## src/rtl/block_transfer_unit_pkg.sv

```systemverilog
// Shared types and constants for the LDM/STM block transfer sequencer.
package block_transfer_pkg;

  typedef enum logic [1:0] {
    S_IDLE,
    S_SETUP,
    S_XFER,
    S_FINISH
  } bt_state_t;

  // Addressing mode encodings as {P, U}.
  localparam logic [1:0] MODE_DA = 2'b00;
  localparam logic [1:0] MODE_IA = 2'b01;
  localparam logic [1:0] MODE_DB = 2'b10;
  localparam logic [1:0] MODE_IB = 2'b11;

  localparam int unsigned WORD_BYTES = 4;

  function automatic logic [4:0] popcount16(input logic [15:0] v);
    logic [4:0] c;
    c = '0;
    for (int unsigned i = 0; i < 16; i++) c = c + {4'b0000, v[i]};
    return c;
  endfunction

endpackage

```

## src/rtl/block_transfer_unit_lowest_set_bit16.sv

```systemverilog
// Priority encoder: index of the lowest set bit of a 16-bit vector.
module lowest_set_bit16 (
  input  logic [15:0] vec,
  output logic [3:0]  idx,
  output logic        valid
);

  always_comb begin
    idx   = '0;
    valid = 1'b0;
    for (int unsigned i = 0; i < 16; i++) begin
      if (!valid && vec[i]) begin
        idx   = 4'(i);
        valid = 1'b1;
      end
    end
  end

endmodule

```

## src/rtl/block_transfer_unit.sv

```systemverilog
// LDM/STM sequencer: one memory word access per listed register, ascending,
// followed by optional base writeback in FINISH.
module block_transfer_unit
  import block_transfer_pkg::*;
#(
  parameter int unsigned DATA_WIDTH = 32
) (
  input  logic                  clk,
  input  logic                  reset_n,
  input  logic                  start,
  input  logic                  is_load,
  input  logic                  write_back,
  input  logic                  pre_index,
  input  logic                  up,
  input  logic [15:0]           reg_list,
  input  logic [3:0]            base_reg_addr,
  input  logic [DATA_WIDTH-1:0] base_value,
  output logic                  busy,
  output logic                  done,
  output logic [3:0]            reg_read_addr,
  input  logic [DATA_WIDTH-1:0] reg_read_data,
  output logic                  reg_write_enable,
  output logic [3:0]            reg_write_addr,
  output logic [DATA_WIDTH-1:0] reg_write_data,
  output logic                  base_write_enable,
  output logic [3:0]            base_write_addr,
  output logic [DATA_WIDTH-1:0] base_write_data,
  output logic                  mem_req,
  output logic                  mem_write,
  output logic [DATA_WIDTH-1:0] mem_addr,
  output logic [DATA_WIDTH-1:0] mem_wdata,
  input  logic                  mem_ready,
  input  logic [DATA_WIDTH-1:0] mem_rdata
);

  bt_state_t             state;
  logic                  load_q, wb_q, pre_q, up_q;
  logic [15:0]           list_q, mask_q, next_mask;
  logic [3:0]            base_addr_q, cur_reg;
  logic                  cur_valid, base_we_next;
  logic [DATA_WIDTH-1:0] base_q, span, step, first_addr, final_base;
  logic [4:0]            cnt;

  lowest_set_bit16 u_lsb (
    .vec  (mask_q),
    .idx  (cur_reg),
    .valid(cur_valid)
  );

  always_comb begin
    cnt        = popcount16(list_q);
    step       = DATA_WIDTH'(WORD_BYTES);
    span       = DATA_WIDTH'(cnt) * step;
    final_base = up_q ? base_q + span : base_q - span;
    case ({pre_q, up_q})
      MODE_IA: first_addr = base_q;
      MODE_IB: first_addr = base_q + step;
      MODE_DA: first_addr = base_q - span + step;
      default: first_addr = base_q - span;
    endcase
    next_mask    = mask_q & (mask_q - 16'd1);
    // A loaded base value takes precedence over the writeback.
    base_we_next = wb_q && (cnt != 5'd0) && !(load_q && list_q[base_addr_q]);
  end

  // Store data passes straight from the register file read port.
  assign reg_read_addr = (state == S_XFER && !load_q) ? cur_reg : '0;
  assign mem_wdata     = (state == S_XFER && !load_q) ? reg_read_data : '0;

  always_ff @(posedge clk or negedge reset_n) begin
    if (!reset_n) begin
      state             <= S_IDLE;
      load_q            <= 1'b0;
      wb_q              <= 1'b0;
      pre_q             <= 1'b0;
      up_q              <= 1'b0;
      list_q            <= '0;
      mask_q            <= '0;
      base_addr_q       <= '0;
      base_q            <= '0;
      busy              <= 1'b0;
      done              <= 1'b0;
      reg_write_enable  <= 1'b0;
      reg_write_addr    <= '0;
      reg_write_data    <= '0;
      base_write_enable <= 1'b0;
      base_write_addr   <= '0;
      base_write_data   <= '0;
      mem_req           <= 1'b0;
      mem_write         <= 1'b0;
      mem_addr          <= '0;
    end else begin
      done              <= 1'b0;
      reg_write_enable  <= 1'b0;
      base_write_enable <= 1'b0;
      case (state)
        S_IDLE: begin
          if (start) begin
            load_q      <= is_load;
            wb_q        <= write_back;
            pre_q       <= pre_index;
            up_q        <= up;
            list_q      <= reg_list;
            base_addr_q <= base_reg_addr;
            base_q      <= base_value;
            busy        <= 1'b1;
            state       <= S_SETUP;
          end
        end
        S_SETUP: begin
          mask_q          <= list_q;
          base_write_addr <= base_addr_q;
          base_write_data <= final_base;
          if (cnt != 5'd0) begin
            state     <= S_XFER;
            mem_req   <= 1'b1;
            mem_write <= !load_q;
            mem_addr  <= first_addr;
          end else begin
            state <= S_FINISH;
            done  <= 1'b1;
          end
        end
        S_XFER: begin
          if (mem_ready && cur_valid) begin
            mask_q <= next_mask;
            if (load_q) begin
              reg_write_enable <= 1'b1;
              reg_write_addr   <= cur_reg;
              reg_write_data   <= mem_rdata;
            end
            if (next_mask == '0) begin
              state             <= S_FINISH;
              mem_req           <= 1'b0;
              mem_write         <= 1'b0;
              mem_addr          <= '0;
              done              <= 1'b1;
              base_write_enable <= base_we_next;
            end else begin
              mem_addr <= mem_addr + step;
            end
          end
        end
        S_FINISH: begin
          busy  <= 1'b0;
          state <= S_IDLE;
        end
        default: state <= S_IDLE;
      endcase
    end
  end

endmodule

```

## config.mk

```make
export PLATFORM = asap7
export DESIGN_NAME = block_transfer_unit
export DESIGN_NICKNAME = d
export VERILOG_FILES = /design/src/rtl/block_transfer_unit_pkg.sv /design/src/rtl/block_transfer_unit_lowest_set_bit16.sv /design/src/rtl/block_transfer_unit.sv
export SDC_FILE = /design/constraint.sdc
export NUM_CORES = 1
export LEC_CHECK = 0
export CAP_MARGIN = 20
export CORE_UTILIZATION = 55
export CORNER = TC
export CTS_CLUSTER_SIZE = 20
export DETAILED_ROUTE_END_ITERATION = 16
export DONT_BUFFER_PORTS = 1
export GPL_ROUTABILITY_DRIVEN = 0
export PLACE_DENSITY = 0.83
export SYNTH_ARGS = -nofsm -noshare
export SYNTH_HDL_FRONTEND = slang
export SYNTH_SLANG_ARGS = --single-unit
```

## constraint.sdc

```tcl
# times in ps, capacitances in fF
create_clock -name clk -period 1210 [get_ports clk]
set_input_delay 60.5 -clock clk [delete_from_list [all_inputs] [get_ports clk]]
set_output_delay 60.5 -clock clk [all_outputs]
set_load 1 [all_outputs]
```

==> results.txt, run 1 <==
Final Hold Viols -> 0
post-DP HPWL -> 3.360 mm
largest net degree at the start of global routing -> 185
# IOs -> 270
Cell Area, Synth -> 191.7 µm²
vias in the first global route -> 13433
Die X -> 20.67 µm
Synth area leaders -> DFFASRHQNx1 (36%), AO21x1 (9.5%), XNOR2x2 (6.6%)
CP max stage delay -> 76 ps
Clock Tree Buf Depth -> 2
global-route wire length before repair -> 7.248 mm
Antenna Nets Post-Route -> 0
design area -> 217.9 µm²
Wirelength per Cell -> 2.510 µm
R2R Setup Slk -> 25 ps
clock sink total -> 184
DIE HEIGHT -> 20.67 µm
area of the core -> 342.0 µm²
startpoint types -> flip-flop
hold_ws -> 5.726 ps
skew final -> 6.318 ps
CP most frequent cell -> FAx1
root buffer cell -> BUFx4
dpl ws -> -3.881 ps
crit path time final -> 1185 ps
CP Capture Type -> flip-flop
crit path kind -> reg -> reg
vias per cell -> 8.091
Synth Instances -> 1488
# diodes -> 0
CTS tree -> done
synthesis-to-layout area growth -> 13.68%
commonest cells in the synthesized netlist -> AO21x1 (208), INVx1 (192), DFFASRHQNx1 (184)
share of cells above drive strength 1 -> 30.78%
WL final -> 4.860 mm
Tcrit/Tclk final -> 97.89%
# setup viols final -> 0
first-pass detailed-route iteration total -> 4
Residual DRC -> 0
Worst slew margin -> 10.68%
fin cells -> 1936
Worst Setup EP -> base_write_data[31]
Inst Count DP -> 1714
Cell Area, Placed -> 197.0 µm²
Critical Path Slowest Stage Cell -> FAx1
Clock Latency Late Sink -> 89 ps
r2r startpoint -> list_q[15]
worst hold path type -> in -> reg
Distinct cells, synth -> 40
synthesized area per cell -> 0.1288 µm²
run status -> finished, final reports clean
count leader, synth -> AO21x1
register area share after synthesis -> 36.39%
DRT iter0 DRCs -> 537
IO Port Bufs -> 0
starting density of the core -> 56.04%
CP required -> 1278 ps
Via Count -> 15665
f_max -> 0.8442 GHz
fillers -> 1659
Worst R2R End -> base_write_data[31]
#FFs+latches synth -> 184
total track usage -> 13.15%
FP Rows -> 68
worst setup margin -> 25.49 ps
cts bufs inserted -> 17
gr ovfl total -> 0
area leader, netlist -> DFFASRHQNx1
Nets -> 1926
WP data arrival -> 1253 ps
clk slew on worst S/H paths -> 21 ps
Worst Max-Slew Pin Slew -> 285.8 ps
share of the synthesized area in the top cell type -> 36.39%
MaxCap Viol Count -> 0
Max Slew Vio Count -> 0
async set-reset flop share out of synthesis -> 100.0%
CP Max Fanout -> 4
YS warnings -> 1
H-Tree Depth -> 4
Post-synth top flop -> DFFASRHQNx1
Die Footprint -> 427.1 µm²
CP Launch Point -> list_q[15]
worst r2r path cells -> 30
through the flow:
stage	utilization, %	TNS [ps]
after floorplan	-	0
after global placement	57.61	0
after detailed placement	57.61	-5.204
after CTS	62.85	0
after global routing	63.70	-14.54
final	63.70	0
final cells by class:
cell class	instances	area, µm²	area share (%)
clock buffers	21	3.995	1.834
clock inverters	11	1.925	0.8833
inverters	193	8.529	3.915
multi-input cells	1000	105.3	48.34
flip-flops and latches	184	69.75	32.01
well taps	136	3.966	1.820
tie cells	184	8.048	3.694
repair buffers	207	16.34	7.501
critical path, delay by kind of cell (launching register included):
kind	cells	cell delay, ps
adders and majority gates	9	427
and+or+nand+nor	10	414
buffers and inverters	8	176
DFF	1	69
AOI/OAI and AO/OA	2	40
xor gates and xnor gates	1	34
cells in the final DEF (no fill, tap or decap), types with 4 or more instances in the layout:
cell	instances
AND2x2	81
AND3x1	102
AND4x1	40
AND5x1	13
AO21x1	208
AO221x1	8
AO22x1	9
AO32x1	35
AOI211x1	5
AOI21x1	23
BUFx10	17
BUFx2	176
BUFx3	29
DFFASRHQNx1	184
FAx1	15
INVx1	188
INVx2	4
MAJx2	8
NAND2x1	57
NOR2x1	83
OA211x2	37
OA21x2	60
OAI21x1	17
OAI22x1	11
OR2x2	15
OR3x1	46
OR4x1	10
OR5x1	4
TIEHIx1	184
XNOR2x2	79
XOR2x2	19
state kept, by name, summed over array words and instances (netlist names), 16 cells and up:
| name | cells |
|---|---|
| reg_write_data | 32 |
| list_q | 16 |
| base_write_data | 32 |
| base_q | 32 |
| mask_q | 16 |
| mem_addr | 32 |
worst min-delay path by stage:
stage,from,endpoint,cells after the start
after global routing,mem_rdata[22],reg_write_data[22],3
after floorplan,reset_n,base_addr_q[0],0
after CTS,mem_rdata[13],reg_write_data[13],3
after detailed placement,reset_n,base_q[24],0
final,base_reg_addr[1],base_addr_q[1],3
after global placement,reset_n,base_q[24],0
timing repair:
action / 4_1_cts / 5_1_grt
setup buffers: 2 / 10
hold endpoints to repair: 274 / 41
setup endpoints to repair: 2 / 5
hold buffers: 161 / 15
gates cloned: 0 / 0
pin swaps: 3 / 9
layer usage:
metal	GRT usage (%)	vias to the layer above	wire length (µm)
M1	-	5458	-
M2	30.56	8368	1541
M3	26.29	1640	2374
M4	4.850	195	799
M5	2.847	4	143
M6	0	0	1
M7	0	-	0
cells by family (layout without fill, tap and decap cells):
group                    count (synthesis)  count (layout)  share of synthesized area [%]
other                                    1             184                        0.02282
AO/OA/AOI/OAI                          424             424                          23.08
buffers and inverters                  303             432                          8.634
adder cells (fa/ha/maj)                 23              23                          2.145
AND/OR/NAND/NOR                        455             455                          21.53
XOR/XNOR                                98              98                          8.200
flip-flops                             184             184                          36.39
Power of run 1 is left out: the tool's default activity adds up to more than one toggle a clock period on the data nets, which glitch-free logic cannot reach.
==> run 2, diff against run 1 <==
--- a/config.mk
+++ b/config.mk
@@ -12,7 +12,7 @@
 export DETAILED_ROUTE_END_ITERATION = 16
 export DONT_BUFFER_PORTS = 1
 export GPL_ROUTABILITY_DRIVEN = 0
-export PLACE_DENSITY = 0.83
+export PLACE_DENSITY = 0.76
 export SYNTH_ARGS = -nofsm -noshare
 export SYNTH_HDL_FRONTEND = slang
 export SYNTH_SLANG_ARGS = --single-unit
==> run 2 against run 1 <==
Against the previous run: via count fell by 1.7%; critical path depth stayed put; final cell count increased by 0.67%; die area stayed put; worst setup slack better by 6.5 ps; non-clock buffer count grew 13; flip-flop and latch count stayed put; sequential share of layout area decreased by 0.20 points; register-to-register slack better by 6 ps; core utilization is 0.41 points higher; critical endpoint unchanged.
==> results.txt, run 2 (synthesized netlist as in run 1, its figures left out) <==
WL final -> 4.743 mm (-2.4%)
synthesis-to-layout area growth -> 14.41%
Residual DRC -> 0 (unchanged)
Wirelength per Cell -> 2.434 µm (-3.1%)
Via Count -> 15401 (-1.7%)
IO Port Bufs -> 0 (unchanged)
WP data arrival -> 1246 ps (-7 ps)
crit path time final -> 1178 ps (-6.472 ps)
TNS Setup -> 0 ps (unchanged)
M3 Use GR -> 25.57% (-0.72 points)
Nets -> 1939 (+0.67%)
f_max -> 0.8489 GHz (+0.55%)
most frequent cells in the layout -> AO21x1 (208), INVx1 (188), BUFx2 (187)
clk slew on worst S/H paths -> 22 ps (about the same)
worst setup margin -> 31.96 ps (+6.472 ps)
Clock Latency Late Sink -> 90 ps (about the same)
GRT busiest layer -> M2
DRT iter0 DRCs -> 483 (-10%)
MaxCap Viol Count -> 0 (unchanged)
Final Hold Viols -> 0 (unchanged)
CP most frequent cell -> FAx1
M4 Track Usage GR -> 4.497% (-0.35 points)
CP Capture Type -> flip-flop
total track usage -> 12.99% (-0.17 points)
Die X -> 20.67 µm (unchanged)
most common cell after layout, fill and taps aside -> AO21x1
Inst Count DP -> 1715 (+0.058%)
CP max stage delay -> 77 ps (about the same)
register area -> 69.75 µm² (unchanged)
# setup viols final -> 0 (unchanged)
run status -> finished, final reports clean
Antenna Nets Post-Route -> 0 (unchanged)
area of the multi-input gates -> 105.3 µm² (unchanged)
family with the most delay on the worst path -> adder cells
cts bufs inserted -> 17 (unchanged)
post-DP HPWL -> 3.321 mm (-1.2%)
first-pass detailed-route iteration total -> 4 (unchanged)
Clock Tree Buf Depth -> 2 (unchanged)
largest net degree at the start of global routing -> 185 (unchanged)
crit path kind -> reg -> reg
CTS tree -> done
# diodes -> 0 (unchanged)
fillers -> 1699 (+2.4%)
vias in the first global route -> 13186 (-1.8%)
CP Max Fanout -> 3 (-1)
gr ovfl total -> 0 (unchanged)
dpl ws -> 6.642 ps (+10.52 ps)
root buffer cell -> BUFx4
starting density of the core -> 56.04% (unchanged)
Critical Path Slowest Stage Cell -> FAx1
startpoint types -> flip-flop
Tcrit/Tclk final -> 97.36% (-0.53 points)
area of the core -> 342.0 µm² (unchanged)
CP required -> 1278 ps (about the same)
skew final -> 8.217 ps (+1.900 ps)
global-route wire length before repair -> 7.142 mm (-1.5%)
GR Util M2 -> 30.65% (+0.090 points)
vias per cell -> 7.902 (-2.3%)
H-Tree Depth -> 4 (unchanged)
Die Footprint -> 427.1 µm² (unchanged)
fin cells -> 1949 (+0.67%)
# IOs -> 270 (unchanged)
Max Slew Vio Count -> 0 (unchanged)
hold_ws -> 6.059 ps (+0.3329 ps)
worst hold path type -> in -> reg
Buf/Inv on CP -> 8 (unchanged)
clock sink total -> 184 (unchanged)
Worst Max-Slew Pin Slew -> 265.3 ps (-20.52 ps)
share of cells above drive strength 1 -> 31.27% (+0.50 points)
FP Rows -> 68 (unchanged)
Worst slew margin -> 17.09% (+6.4 points)
DIE HEIGHT -> 20.67 µm (unchanged)
[run 2: changes by cell type in the layout (fill, tap and decap cells not counted), moves of 2 or more]
cell          delta
BUFx2           +11
CKINVDCx5p33     +2
CKINVDCx6p67     -2
CKINVDCx8        +2
INVx6            -2
[run 2: routing by layer]
| metal | vias to the layer above | routed length, µm |
|---|---|---|
| M7 | - | 0 |
| M6 | 0 | 0 |
| M5 | 0 | 143 |
| M4 | 151 | 739 |
| M3 | 1458 | 2287 |
| M2 | 8309 | 1574 |
| M1 | 5483 | - |
[run 2: repair_timing]
action | in CTS | in global routing
cloned | 0 | 0
setup endpoints to repair | 1 | 9
pin swaps | 2 | 14
hold buffers | 161 | 27
hold endpoints to repair | 274 | 48
setup buffers | 0 | 12
[run 2: metrics by stage]
stage / utilization (%) / cell area [µm²]
finish: 64.11 / 219.3
global route: 64.11 / 219.3
CTS: 62.95 / 215.3
detailed placement: 57.63 / 197.1
global placement: 57.63 / 197.1
floorplan: - / 199.7
[run 2: worst reg2reg max path, delay by kind of cell, from the launching register on]
family	cells	stage delay (ps)
DFF	1	75
AOI/OAI and AO/OA	2	41
and+or+nand+nor	10	404
adders and majority gates	9	431
buffers and inverters	8	172
xor gates and xnor gates	1	34
[run 2: area by class of cell]
class                           instances  share of cell area, %
Multi-Input combinational cell       1000                  48.03
Sequential cell                       184                  31.81
Timing Repair Buffer                  220                  7.892
Inverter                              193                  3.890
Tie cell                              184                  3.670
Tap cell                              136                  1.809
Clock buffer                           20                  1.789
Clock inverter                         12                  1.110
[run 2: path summary, 6_finish.rpt]
kind	start	to	slack, ps	depth (start not counted)
setup / recovery	list_q[13]	base_write_data[31]	32	30
hold / removal	base_value[1]	base_q[1]	6	3
setup reg to reg	list_q[13]	base_write_data[31]	32	30
hold reg to reg	base_write_data[21]	base_write_data[21]	58	1
max in group asynchronous	reset_n	reg_write_data[6]	1127	3
min in group asynchronous	reset_n	base_write_data[21]	7	3
Power of run 2 is left out for the same reason.
